$ cat src/rtl/sig_defs.sv
// Colour encodings and monitor fault codes, shared with the signal controller.
package sig_defs;

    localparam logic [1:0] RED    = 2'd0;
    localparam logic [1:0] YELLOW = 2'd1;
    localparam logic [1:0] GREEN  = 2'd2;
    localparam logic [1:0] BADCOL = 2'd3;

    localparam logic [2:0] F_NONE         = 3'd0;
    localparam logic [2:0] F_CONFLICT     = 3'd1;
    localparam logic [2:0] F_BAD_CODE     = 3'd2;
    localparam logic [2:0] F_SKIP_YEL     = 3'd3;
    localparam logic [2:0] F_BAD_SEQ      = 3'd4;
    localparam logic [2:0] F_YEL_SHORT    = 3'd5;
    localparam logic [2:0] F_YEL_LONG     = 3'd6;
    localparam logic [2:0] F_ALLRED_SHORT = 3'd7;

endpackage

$ cat src/rtl/sig_phase_chk.sv
// Per-approach sequence checker: tracks previous colour and yellow run length,
// reports the highest-priority per-approach fault (codes 2..6).
module sig_phase_chk
    import sig_defs::*;
#(
    parameter int YEL_MIN = 2,
    parameter int YEL_MAX = 4,
    parameter int CNT_W   = 4
) (
    input  logic       clock,
    input  logic       clear,
    input  logic [1:0] col_i,
    input  logic       resync_i,
    output logic [2:0] code_o,
    output logic       is_red_o,
    output logic       red_to_green_o
);

    localparam logic [CNT_W-1:0] YMIN  = CNT_W'(YEL_MIN);
    localparam logic [CNT_W-1:0] YLONG = CNT_W'(YEL_MAX + 1);
    localparam logic [CNT_W-1:0] YSAT  = '1;

    logic [1:0]       prev_q;
    logic [CNT_W-1:0] ycnt_q, ycnt_d;

    always_comb begin
        ycnt_d = '0;
        if (col_i == YELLOW)
            ycnt_d = (ycnt_q == YSAT) ? ycnt_q : ycnt_q + CNT_W'(1);
    end

    // On resync only the illegal-encoding check survives; transitions are not judged.
    always_comb begin
        code_o = F_NONE;
        if (col_i == BADCOL)
            code_o = F_BAD_CODE;
        else if (!resync_i) begin
            if (prev_q == GREEN && col_i == RED)
                code_o = F_SKIP_YEL;
            else if ((prev_q == RED && col_i == YELLOW) || (prev_q == YELLOW && col_i == GREEN))
                code_o = F_BAD_SEQ;
            else if (prev_q == YELLOW && col_i == RED && ycnt_q < YMIN)
                code_o = F_YEL_SHORT;
            else if (col_i == YELLOW && ycnt_d == YLONG)
                code_o = F_YEL_LONG;
        end
    end

    assign is_red_o       = (col_i == RED);
    assign red_to_green_o = !resync_i && (prev_q == RED) && (col_i == GREEN);

    always_ff @(posedge clock) begin
        if (clear) begin
            prev_q <= RED;
            ycnt_q <= '0;
        end else begin
            prev_q <= col_i;
            ycnt_q <= ycnt_d;
        end
    end

endmodule

$ cat src/rtl/sig_monitor.sv
// Conflict/sequence monitor for the highway/country signal heads; latches the
// first fault and commands all-flash-red until acknowledged.
module sig_monitor
    import sig_defs::*;
#(
    parameter int YEL_MIN    = 2,
    parameter int YEL_MAX    = 4,
    parameter int ALLRED_MIN = 1,
    parameter int CNT_W      = 4
) (
    input  logic       clock,
    input  logic       clear,
    input  logic [1:0] hwy,
    input  logic [1:0] cntry,
    input  logic       fault_ack,
    output logic       fault,
    output logic [2:0] fault_code,
    output logic       fault_src,
    output logic       flash
);

    localparam logic [CNT_W-1:0] ARMIN = CNT_W'(ALLRED_MIN);
    localparam logic [CNT_W-1:0] ASAT  = '1;

    logic             fault_q, fault_d;
    logic [2:0]       code_q, code_d;
    logic             src_q, src_d;
    logic [CNT_W-1:0] allred_q, allred_d;

    logic       ack_eff;
    logic [2:0] h_code, c_code, cand_code;
    logic       h_red, c_red, h_r2g, c_r2g, cand_src;

    assign ack_eff = fault_ack && fault_q;

    sig_phase_chk #(.YEL_MIN(YEL_MIN), .YEL_MAX(YEL_MAX), .CNT_W(CNT_W)) u_hwy (
        .clock(clock), .clear(clear), .col_i(hwy), .resync_i(ack_eff),
        .code_o(h_code), .is_red_o(h_red), .red_to_green_o(h_r2g)
    );

    sig_phase_chk #(.YEL_MIN(YEL_MIN), .YEL_MAX(YEL_MAX), .CNT_W(CNT_W)) u_cntry (
        .clock(clock), .clear(clear), .col_i(cntry), .resync_i(ack_eff),
        .code_o(c_code), .is_red_o(c_red), .red_to_green_o(c_r2g)
    );

    always_comb begin
        allred_d = '0;
        if (ack_eff)
            allred_d = ARMIN;
        else if (h_red && c_red)
            allred_d = (allred_q == ASAT) ? allred_q : allred_q + CNT_W'(1);
    end

    // Lowest code wins; hwy wins ties. r2g flags are already masked during resync.
    always_comb begin
        cand_code = F_NONE;
        cand_src  = 1'b0;
        if (!h_red && !c_red)
            cand_code = F_CONFLICT;
        else if (h_code != F_NONE && (c_code == F_NONE || h_code <= c_code))
            cand_code = h_code;
        else if (c_code != F_NONE) begin
            cand_code = c_code;
            cand_src  = 1'b1;
        end else if ((h_r2g || c_r2g) && allred_q < ARMIN)
            cand_code = F_ALLRED_SHORT;
    end

    always_comb begin
        fault_d = fault_q;
        code_d  = code_q;
        src_d   = src_q;
        if (!fault_q || ack_eff) begin
            fault_d = (cand_code != F_NONE);
            code_d  = cand_code;
            src_d   = cand_src;
        end
    end

    always_ff @(posedge clock) begin
        if (clear) begin
            fault_q  <= 1'b0;
            code_q   <= F_NONE;
            src_q    <= 1'b0;
            allred_q <= ARMIN;
        end else begin
            fault_q  <= fault_d;
            code_q   <= code_d;
            src_q    <= src_d;
            allred_q <= allred_d;
        end
    end

    assign fault      = fault_q;
    assign fault_code = code_q;
    assign fault_src  = src_q;
    assign flash      = fault_q;

endmodule
$ cat config.mk
export PLATFORM = asap7
export DESIGN_NAME = sig_monitor
export DESIGN_NICKNAME = d
export VERILOG_FILES = /design/src/rtl/sig_defs.sv /design/src/rtl/sig_phase_chk.sv /design/src/rtl/sig_monitor.sv
export SDC_FILE = /design/constraint.sdc
export NUM_CORES = 1
export LEC_CHECK = 0
export BUFFER_PORTS_ARGS = -buffer_cell BUFx4_ASAP7_75t_R
export CORE_UTILIZATION = 34
export CORNER = BC
export CTS_CLUSTER_SIZE = 24
export DETAILED_ROUTE_END_ITERATION = 16
export GPL_TIMING_DRIVEN = 0
export PLACE_DENSITY_LB_ADDON = 0.3
export SLEW_MARGIN = 10
export SYNTH_ARGS = -nofsm -noshare
export SYNTH_HDL_FRONTEND = slang
export SYNTH_SLANG_ARGS = --single-unit
$ cat constraint.sdc
# times in ps, capacitances in fF
create_clock -name clock -period 340 [get_ports clock]
set_input_delay 51 -clock clock [delete_from_list [all_inputs] [get_ports clock]]
set_output_delay 51 -clock clock [all_outputs]
set_load 0.5 [all_outputs]
; Word-level counts from Yosys, hierarchy flattened
; Cells that the tools add are included.
[op_classes]
n_lt_le_gt_ge = 4
addsub = 3
reduce_logical = 40
eq_ne = 16
mux = 25
bitwise = 1
[op_table]
columns = operator, n
row1 = 3-bit two-way mux, 16
row2 = 1-bit logical AND, 21
row3 = 4-bit two-way mux, 4
row4 = 4-bit by 1-bit adder with 4-bit output (second input constant), 3
row5 = 2-bit == test (second input constant), 6
row6 = 4-bit == test (second input constant), 3
row7 = 3-bit nonzero test, 3
row8 = 2-bit by 1-bit == test with 1-bit output (second input constant), 4
row9 = 4-bit by 3-bit == test with 1-bit output (second input constant), 2
row10 = 2-bit zero test, 4
row11 = 4-bit by 2-bit less-than comparator with 1-bit output (second input constant), 2
row12 = 1-bit logical OR, 5
row13 = 1-bit two-way mux, 5
row14 = 1-bit zero test, 4
row15 = 4-bit by 1-bit less-than comparator with 1-bit output (second input constant), 1
row16 = 3-bit less-or-equal comparator, 1
row17 = 3-bit zero test, 1
row18 = 3-bit OR reduction, 1
row19 = 2-bit inequality test (second input constant), 1
row20 = 2-bit OR reduction, 1
row21 = 1-bit inverter, 1
[word_totals]
in_bits = 7
ff_bits = 21
elab_cells = 98
out_inout_bits = 6

; Longest topological paths before layout
; Gate-level depths: netlist of the first run.
[logic_depth]
ltp_word = 17
ltp_mapped = 10
ltp_nobuf = 9

; By module
; A second synthesis of the first run with hierarchy kept.
[hier_totals]
cells_unflattened = 179
hier_area_um2 = 20.208
[by_module_without_submodules]
columns = module, seq_area_each_um2, cells_each, area_per_inst_um2, instances
row1 = sig_monitor, 2.624, 89, 10.177, 1
row2 = sig_phase_chk, 1.750, 45, 5.016, 2

; Least setup slack after synthesis of the first run
; OpenSTA, ideal clock, no wires.
[synth_timing]
path_type = input -> register
start = input hwy[1]
end = register fault_q, in the netlist fault
arrival_ps = 236.9
t_required_ps = 324.8
path_buffers = 1
setup_ps = 15.2
slack_ps = 88.0
cell_stages = 10
cell_sequence = BUFx6f > NOR2x2 > INVx3 > OR4x1 > OA211x2 > OR5x1 > AND3x2 > NAND2x1 > AO221x1 > OA31x2
[synth_via]
elab_chain_len = 16
word_cells_on_any_way = 33
cone_classes = order compare (1) / eq/ne (4) / mux (11) / reduce/logical (17)
[synth_lines]
columns = item, line_no
row1 = start: declaration, sig_monitor.sv:13  ; input logic [1:0] hwy,
row2 = 2-bit by 1-bit == test with 1-bit output, "sig_phase_chk.sv:28, sig_phase_chk.sv:40, sig_phase_chk.sv:44"
row3 = 4-bit two-way mux, sig_phase_chk.sv:28  ; if (col_i == YELLOW)
row4 = 4-bit by 3-bit == test with 1-bit output, sig_phase_chk.sv:44  ; else if (col_i == YELLOW && ycnt_d == YLONG)
row5 = 1-bit logical AND, sig_phase_chk.sv:44
row6 = 3-bit two-way mux, sig_phase_chk.sv:44
row7 = 3-bit two-way mux, sig_phase_chk.sv:42  ; else if (prev_q == YELLOW && col_i == RED && ycnt_q < YMIN)
row8 = 3-bit two-way mux, sig_phase_chk.sv:40  ; else if ((prev_q == RED && col_i == YELLOW) || (prev_q == YELLOW && col_i == GREEN))
row9 = 3-bit two-way mux, sig_phase_chk.sv:38  ; if (prev_q == GREEN && col_i == RED)
row10 = 3-bit two-way mux, sig_phase_chk.sv:37  ; else if (!resync_i) begin
row11 = 3-bit two-way mux, sig_phase_chk.sv:35  ; if (col_i == BADCOL)
row12 = 3-bit less-or-equal comparator, sig_monitor.sv:60  ; else if (h_code != F_NONE && (c_code == F_NONE || h_code <= c_code))
row13 = 1-bit logical OR, sig_monitor.sv:60
row14 = 1-bit logical AND, sig_monitor.sv:60
row15 = 3-bit two-way mux, sig_monitor.sv:60
row16 = 3-bit two-way mux (*), sig_monitor.sv:58  ; if (!h_red && !c_red)
row17 = 3-bit nonzero test (*), sig_monitor.sv:74  ; fault_d = (cand_code != F_NONE);
row18 = end signal: assignment, sig_monitor.sv:87  ; fault_q <= fault_d;
row19 = end: declaration, sig_monitor.sv:25  ; logic fault_q, fault_d;
; Mark *: on every way between the ends. The rest lies on a longest branch, timed or not.
; A chain may end at the register's enable or synchronous reset.

; Worst setup path after layout of the first run
[layout_timing]
start = register u_cntry.ycnt_q[1]
end = register fault_q, in the netlist fault
[layout_via]
elab_chain_len = 17
word_cells_on_any_way = 23
cone_classes = add/sub (1) / order compare (2) / eq/ne (2) / mux (11) / reduce/logical (7)
[layout_lines]
columns = item, line_no
row1 = start: declaration, sig_phase_chk.sv:24  ; logic [CNT_W-1:0] ycnt_q, ycnt_d;
row2 = start signal: assignment, sig_phase_chk.sv:58  ; ycnt_q <= ycnt_d;
row3 = 4-bit by 1-bit adder with 4-bit output or 4-bit == test (tied branches), sig_phase_chk.sv:29  ; ycnt_d = (ycnt_q == YSAT) ? ycnt_q : ycnt_q + CNT_W'(1);
row4 = 4-bit two-way mux, sig_phase_chk.sv:29
row5 = 4-bit two-way mux, sig_phase_chk.sv:28
row6 = 4-bit by 3-bit == test with 1-bit output, sig_phase_chk.sv:44
row7 = 1-bit logical AND, sig_phase_chk.sv:44
row8 = 3-bit two-way mux, sig_phase_chk.sv:44
row9 = 3-bit two-way mux (*), sig_phase_chk.sv:42
row10 = 3-bit two-way mux (*), sig_phase_chk.sv:40
row11 = 3-bit two-way mux (*), sig_phase_chk.sv:38
row12 = 3-bit two-way mux (*), sig_phase_chk.sv:37
row13 = 3-bit two-way mux (*), sig_phase_chk.sv:35
row14 = 3-bit less-or-equal comparator or 3-bit zero test (tied branches), sig_monitor.sv:60
row15 = 1-bit logical OR, sig_monitor.sv:60
row16 = 1-bit logical AND, sig_monitor.sv:60
row17 = 3-bit two-way mux (*), sig_monitor.sv:60
row18 = 3-bit two-way mux (*), sig_monitor.sv:58
row19 = 3-bit nonzero test (*), sig_monitor.sv:74
; Marked as above.

==> reports/results.txt, run 1 <==
ANT nets after route = 0
Crit path arrival time = 289 ps
peak supply drop = 2.29 mV
CTS buffer count = 3
number of synthesized register bits = 21
first-pass GRT wire length = 559 um
Async SR Flop Fraction = 0%
drt pass-1 iters = 4
fin. max-slew vios = 0
Clock Path Buffers = 2
slowest stage delay, CP = 56 ps
Crit Path Max Fanout = 7
post-layout min period = 261 ps
number of H-tree levels = 1
outcome = complete, no violations
end of the worst register-to-register path = fault
count leader, synth = INVx1
Fin Setup TNS = 0 ps
critical setup path kind = reg -> reg
initial DRC count = 22
Starting Density = 36.0%
Worst Hold Class = in -> reg
Post-CTS Setup Bufs = 0
reg2reg start = u_cntry.ycnt_q[1]
Post-CTS Hold Fix Bufs = 0
YS warnings = 1
R2R Setup Slk = 79 ps
Max Cap Viol = 0
post-CTS sizing = 0
Worst Setup End Kind = register
Yosys top cell by area = DFFHQNx1
DP Wirelength = 256 um
relative slew slack = 83.0%
residual DRC count = 0
WL/cell = 1.41 um
Root Driver = BUFx2
Die Wd = 9.64 um
fin crit share = 76.6%
Synth Flop Type = DFFHQNx1
Total Nets Final = 188
pre-CTS setup slack = 65.7 ps
GP Congestion = 0.500
Final Setup Violations = 0
clk slew on worst S/H paths = 30 ps
fmax = 3840 MHz
top post-synthesis cells by area = DFFHQNx1 31%, AOI21x1 7.1%, OR3x1 5.3%
worst skew pair latency = 36 ps
FF-to-FF path depth = 9
GRT Util Overall = 4.72%
final setup margin = 79.5 ps
# port buffers = 11
io pins = 13
Area Growth Syn to Fin = 15.9%
total gr overflow = 0
clock sink total = 21
full die area = 92.9 um2
share of post-route cells with drive strength above 1 = 32.8%
RSZ-0062 raised after global routing = false
TritonCTS clock tree = done
Slowest cell on crit path = DFFHQNx1
Syn Inst Count = 165
vias in the first global route = 1320
n_diodes = 0
Setup crit start = u_cntry.ycnt_q[1]
Setup Skew = 3.32 ps
largest net degree at the start of global routing = 13
Unique masters post-synth = 36
crit-path cells = AND3x1, AND4x2, AOI21x1, AND2x2, OR5x1, AND3x2, NAND2x1, AO221x1, OA31x2
Chip Height = 9.64 um
DRT Wirelength = 329 um
Via density = 6.17
Worst Max-Slew Pin Slew = 54.4 ps
syn_nets = 172
crit path capture = fault
power per cell area = 9200 nW/um2
top cells by count, synth = 23 x INVx1, 21 x DFFHQNx1, 12 x AOI21x1, 12 x OR3x1, 11 x AND2x2
Final Hold Viols = 0
top-area cell type share of the netlist area = 30.9%
Avg Cell Area, Syn = 0.120 um2
Pleak = 0.0138 uW
Crit path required time = 369 ps
row count = 27
vias = 1443
crit start category = register
Core Area = 55.1 um2
sequential area share after synthesis = 30.9%
mapped cell area = 19.8 um2
[power breakdown]
| part | total [uW] | internal [uW] | switching, uW | leakage, uW |
|---|---|---|---|---|
| Clock | 63.1 | 32.0 | 31.2 | 0.000359 |
| Sequential | 100 | 96.4 | 4.08 | 0.00340 |
| Combinational | 47.9 | 24.2 | 23.7 | 0.0101 |
[area by class of cell]
class	count	area (um2)
sequential	21	6.12
clock buffer	4	0.452
inverter	25	1.15
buffer	4	0.379
multi-input combinational	115	12.2
timing repair buffer	11	1.12
tap	54	1.57
fill	270	32.1
[worst max-delay path, delay by kind of cell (launching register included)]
| kind | cells | cell delay (ps) |
|---|---|---|
| simple gates | 6 | 135 |
| compound gates | 3 | 59 |
| flops | 1 | 56 |
[cell usage in the layout, fill, tap and decap left out, types with 6 or more instances in the layout]
cell type	n
BUFx4	11
AO21x1	9
INVx1	23
AOI21x1	12
AND2x2	11
NAND2x1	7
OR2x2	7
OR3x1	12
OA211x2	6
AND3x1	7
DFFHQNx1	21
[logic make-up after synthesis]
family | Yosys count | share of synthesized area, %
DFF | 21 | 30.9
AOI/OAI and AO/OA | 44 | 27.3
buffers and inverters | 29 | 7.71
and+or+nand+nor | 71 | 34.2
[how the worst min path moves through the flow]
stage	from	end	slack (ps)	cells past startpoint
2_1_floorplan	allred_q[3]	allred_q[3]	41	1
3_3_place_gp	allred_q[3]	allred_q[3]	42	1
3_5_place_dp	allred_q[3]	allred_q[3]	42	1
4_1_cts	hwy[1]	u_hwy.prev_q[1]	26	2
5_1_grt	hwy[1]	u_hwy.prev_q[1]	25	2
6_report	hwy[1]	u_hwy.prev_q[1]	26	2
[per-layer routing]
layer,GRT usage (%),wire length [um],up-vias
M6,0,0,0
M5,0.946,7,0
M1,-,-,620
M7,0,0,-
M3,8.97,157,52
M4,1.99,24,12
M2,11.0,140,759
[flip-flops by register name (all words and copies together) (netlist names)]
| signal | cells |
|---|---|
| u_hwy.prev_q | 2 |
| u_cntry.ycnt_q | 4 |
| u_hwy.ycnt_q | 4 |
| fault | 1 |
| allred_q | 4 |
| fault_code | 3 |
| fault_src | 1 |
| u_cntry.prev_q | 2 |
[metrics by stage]
stage	utilization (%)	std cells	instance area, um2	total power, uW	hold WS [ps]
global placement	40.9	230	22.5	152	42.5
detailed placement	40.9	230	22.5	152	42.2
floorplan	-	165	19.8	141	40.5
finish	41.7	234	23.0	212	26.4
CTS	41.7	234	23.0	213	25.8
global route	41.7	234	23.0	218	25.1
Note: power is estimated with default switching activity, not from simulation.
==> inputs of run 2 (changes only) <==
clock period = 261 ps   (was 340 ps; I/O delays follow)
==> run 2 against run 1 <==
Compared with the run above:
- first-iteration DRC count fell by 50%
- clock-buffer cell count did not move
- sequential power rose by 31%
- register-to-register slack got worse by 70 ps
- clock skew fell by 0.45 ps
- non-clock buffer count rose by 4
- fmax rose by 3.4%
- die area did not move
- core utilization rose by 0.87 points
- cell count rose by 1.7%
- critical endpoint unchanged
==> reports/results.txt, run 2 (synthesis results as in run 1) <==
Total Nets Final = 192
peak supply drop = 2.98 mV
number of H-tree levels = 1
total gr overflow = 0
GRT Util Overall = 4.72%
Setup Skew = 2.87 ps
critical setup path kind = reg -> reg
TritonCTS clock tree = done
row count = 27
routed wl M4 = 25 um
end of the worst register-to-register path = fault
vias in the first global route = 1320
Chip Height = 9.64 um
Fin Setup TNS = 0 ps
Max Cap Viol = 0
Root Driver = BUFx2
Setup crit start = u_cntry.ycnt_q[2]
pre-CTS setup slack = -1.49 ps
fmax = 3970 MHz
R2R Setup Slk = 9 ps
largest net degree at the start of global routing = 13
drt pass-1 iters = 4
Final Hold Viols = 0
Starting Density = 36.0%
WL/cell = 1.39 um
relative slew slack = 86.6%
Crit Path Max Fanout = 6
Crit path arrival time = 281 ps
M2 WL = 137 um
Via density = 6.10
M3 wire length = 159 um
crit path capture = fault
most frequent cells in the layout = 23 x INVx1, 16 x DFFHQNx1, 12 x OR3x1, 12 x AOI21x1
DRT Wirelength = 331 um
reg2reg start = u_cntry.ycnt_q[2]
clk slew on worst S/H paths = 29 ps
GP Congestion = 0.500
fin. max-slew vios = 0
post-layout min period = 252 ps
Clock Path Buffers = 2
clock sink total = 21
initial DRC count = 11
power per cell area = 11800 nW/um2
Worst Setup End Kind = register
first-pass GRT wire length = 559 um
FF-to-FF path depth = 9
final setup margin = 9.04 ps
crit start category = register
outcome = complete, no violations
DP Wirelength = 256 um
Core Area = 55.1 um2
Die Wd = 9.64 um
final core utilization = 42.6%
worst skew pair latency = 36 ps
share of post-route cells with drive strength above 1 = 37.5%
vias = 1451
Final Setup Violations = 0
Pleak = 0.0147 uW
Crit path required time = 290 ps
fin crit share = 96.5%
Worst Max-Slew Pin Slew = 43.0 ps
io pins = 13
leading cell type in the layout, fill and taps excluded = INVx1
n_diodes = 0
Area Growth Syn to Fin = 18.3%
Worst Hold Class = in -> reg
residual DRC count = 0
CTS buffer count = 3
RSZ-0062 raised after global routing = false
top flop regs = allred_q (4), u_cntry.ycnt_q (4), u_hwy.ycnt_q (4)
full die area = 92.9 um2
# port buffers = 11
ANT nets after route = 0
## run 2: area by class of cell
class	count	area (um2)
well taps	54	1.57
repair buffers	15	1.47
inverters	25	1.15
multi-input cells	115	12.2
fillers	275	31.6
clock buffers	4	0.452
plain buffers	4	0.379
flip-flops and latches	21	6.20
## run 2: per-layer routing
layer | global-route usage (%) | part of all wire [%] | up-vias
M2 | 11.0 | 41 | 756
M7 | 0 | 0 | -
M1 | - | - | 628
M3 | 8.97 | 48 | 57
M5 | 0.946 | 2.1 | 0
M6 | 0 | 0 | 0
M4 | 1.99 | 7.6 | 10
## run 2: through the flow
step | instances | total power [uW] | hold slack [ps] | area [um2]
after floorplan | 165 | 183 | 33.9 | 19.8
final | 238 | 276 | 15.0 | 23.5
after detailed placement | 230 | 198 | 42.2 | 22.5
after global routing | 238 | 285 | 13.3 | 23.5
after global placement | 230 | 198 | 42.5 | 22.5
after CTS | 234 | 277 | 13.9 | 23.0
## run 2: worst min path at each step
stage	startpoint	endpoint	slack, ps	depth (start not counted)
floorplan	clear	fault_code[2]	34	1
global placement	allred_q[3]	allred_q[3]	42	1
detailed placement	allred_q[3]	allred_q[3]	42	1
CTS	hwy[1]	u_hwy.prev_q[1]	14	2
global route	hwy[1]	u_hwy.prev_q[1]	13	2
finish	clear	fault_code[2]	15	2
## run 2: timing repair
item | CTS | global route
hold endpoints to repair | 0 | 0
resized for setup | 0 | 6
endpoints found under the setup margin | 0 | 2
hold buffers | 0 | 0
setup buffers | 0 | 4
## run 2: worst max-delay path: stages, from the launching register on
cell and delay [ps]:
DFFHQNx2 52, AND3x1 20, AND4x2 31, AOI21x1 15
AND2x2 19, OR5x1 34, AND3x2 20, NAND2x1 8
AO221x1 22, OA31x2 23
## run 2: report_power, final
group / leakage, uW / switching (uW) / internal, uW / total (uW)
combinational: 0.0108 / 31.3 / 31.8 / 63.0
sequential: 0.00361 / 5.24 / 126 / 131
clock: 0.000359 / 40.5 / 41.6 / 82.1
==> inputs of run 3 (changes only) <==
RECOVER_POWER = 50   (was default)
==> run 3 against run 2 <==
Compared with the run above:
- hold slack about the same
- via count about the same
- worst setup slack got worse by 0.050 ps
- sequential cell count is the same
- critical path depth stayed put
- global-route usage is the same
- total power hardly changed
- clock skew about the same
==> reports/results.txt, run 3 (synthesis results as in run 1) <==
Crit path arrival time = 281 ps
Total Nets Final = 192
Worst Max-Slew Pin Slew = 43.0 ps
DP Wirelength = 256 um
final std cells w/o fill = 238
critical path buffer and inverter count = 0
WL/cell = 1.39 um
Chip Height = 9.64 um
M3 wire length = 159 um
Die Wd = 9.64 um
Post-CTS Hold Fix Bufs = 0
crit-path cells = AND3x1, AND4x2, AOI21x1, AND2x2, OR5x1, AND3x2, NAND2x1, AO221x1, OA31x2
Worst Hold Class = in -> reg
# port buffers = 11
placed insts = 230
Core Area = 55.1 um2
Slowest cell on crit path = DFFHQNx2
Setup Skew = 2.89 ps
Starting Density = 36.0%
n_diodes = 0
top flop regs = allred_q (4), u_cntry.ycnt_q (4), u_hwy.ycnt_q (4)
first-pass GRT wire length = 559 um
post-layout min period = 252 ps
power per cell area = 11800 nW/um2
outcome = complete, no violations
Worst Setup End Kind = register
# fillers = 275
Final Setup Violations = 0
total gr overflow = 0
clock sink total = 21
Via density = 6.10
DRT Wirelength = 330 um
Crit Path Max Fanout = 6
Pleak = 0.0147 uW
most frequent cells in the layout = 23 x INVx1, 16 x DFFHQNx1, 12 x OR3x1, 12 x AOI21x1
DR top layer = M5
vias in the first global route = 1320
Clock Path Buffers = 2
fin. max-slew vios = 0
fmax = 3970 MHz
full die area = 92.9 um2
clk slew on worst S/H paths = 29 ps
Final Hold Viols = 0
GRT Util Overall = 4.72%
Area Growth Syn to Fin = 18.2%
delay-heaviest family, CP = simple AND/OR/NAND/NOR gates
io pins = 13
ANT nets after route = 0
TritonCTS clock tree = done
RSZ-0062 raised after global routing = false
worst skew pair latency = 36 ps
vias = 1452
M2 WL = 137 um
Max Cap Viol = 0
peak supply drop = 2.98 mV
Multi-input gate area = 12.2 um2
Crit path required time = 290 ps
slowest stage delay, CP = 52 ps
fin crit share = 96.6%
residual DRC count = 0
leading cell type in the layout, fill and taps excluded = INVx1
CTS buffer count = 3
final core utilization = 42.6%
register area = 6.20 um2
crit start category = register
GP Congestion = 0.500
routed wl M4 = 25 um
share of post-route cells with drive strength above 1 = 37.5%
relative slew slack = 86.6%
number of H-tree levels = 1
row count = 27
largest net degree at the start of global routing = 13
Root Driver = BUFx2
initial DRC count = 11
drt pass-1 iters = 4
critical setup path kind = reg -> reg
## run 3: cell types whose count changed in the layout (fill, tap and decap cells not counted)
| cell | before | now |
|---|---|---|
| BUFx3 | 5 | 4 |
| BUFx2 | 5 | 6 |
## run 3: layer usage
layer / track usage (%) / up-vias
M1: - / 628
M2: 11.0 / 757
M3: 8.97 / 57
M4: 1.99 / 10
M5: 0.946 / 0
M6: 0 / 0
M7: 0 / -
## run 3: what timing repair did
| action | in CTS | in global routing |
|---|---|---|
| setup endpoints to repair | 0 | 2 |
| setup buffers | 0 | 4 |
| gates resized for setup | 0 | 6 |
## run 3: power breakdown
part | internal [uW] | leakage [uW] | switching, uW
logic | 31.8 | 0.0107 | 31.3
clock network | 41.6 | 0.000359 | 40.5
registers | 126 | 0.00361 | 5.24
total | 199 | 0.0147 | 77.0
## run 3: worst paths after layout
check	startpoint	to	slack, ps	depth (start not counted)
worst min-delay path	hwy[1]	u_hwy.prev_q[1]	15	2
worst max-delay path	u_cntry.ycnt_q[2]	fault	9	9
worst max register to register	u_cntry.ycnt_q[2]	fault	9	9
worst min register to register	allred_q[3]	allred_q[3]	43	1
## run 3: metrics by stage
| stage | setup WS, ps | power, uW | cell area, um2 | setup TNS [ps] | hold slack, ps |
|---|---|---|---|---|---|
| 3_3_place_gp | -1.55 | 198 | 22.5 | -1.55 | 42.5 |
| 2_1_floorplan | 11.7 | 183 | 19.8 | 0 | 33.9 |
| 3_5_place_dp | -1.49 | 198 | 22.5 | -1.49 | 42.2 |
| 4_1_cts | 1.13 | 277 | 23.0 | 0 | 13.9 |
| 5_1_grt | 1.24 | 285 | 23.5 | 0 | 13.3 |
| 6_report | 8.99 | 276 | 23.5 | 0 | 15.0 |
## run 3: worst register-to-register path, stage by stage (launching register included)
cell      delay, ps
DFFHQNx2         52
AND3x1           20
AND4x2           31
AOI21x1          15
AND2x2           19
OR5x1            34
AND3x2           20
NAND2x1           9
AO221x1          22
OA31x2           23
## run 3: final cells by class
class,instances,share of cell area [%]
multi-input combinational,115,52.2
sequential,21,26.4
tap,54,6.71
timing repair buffer,15,6.22
inverter,25,4.91
clock buffer,4,1.93
buffer,4,1.62
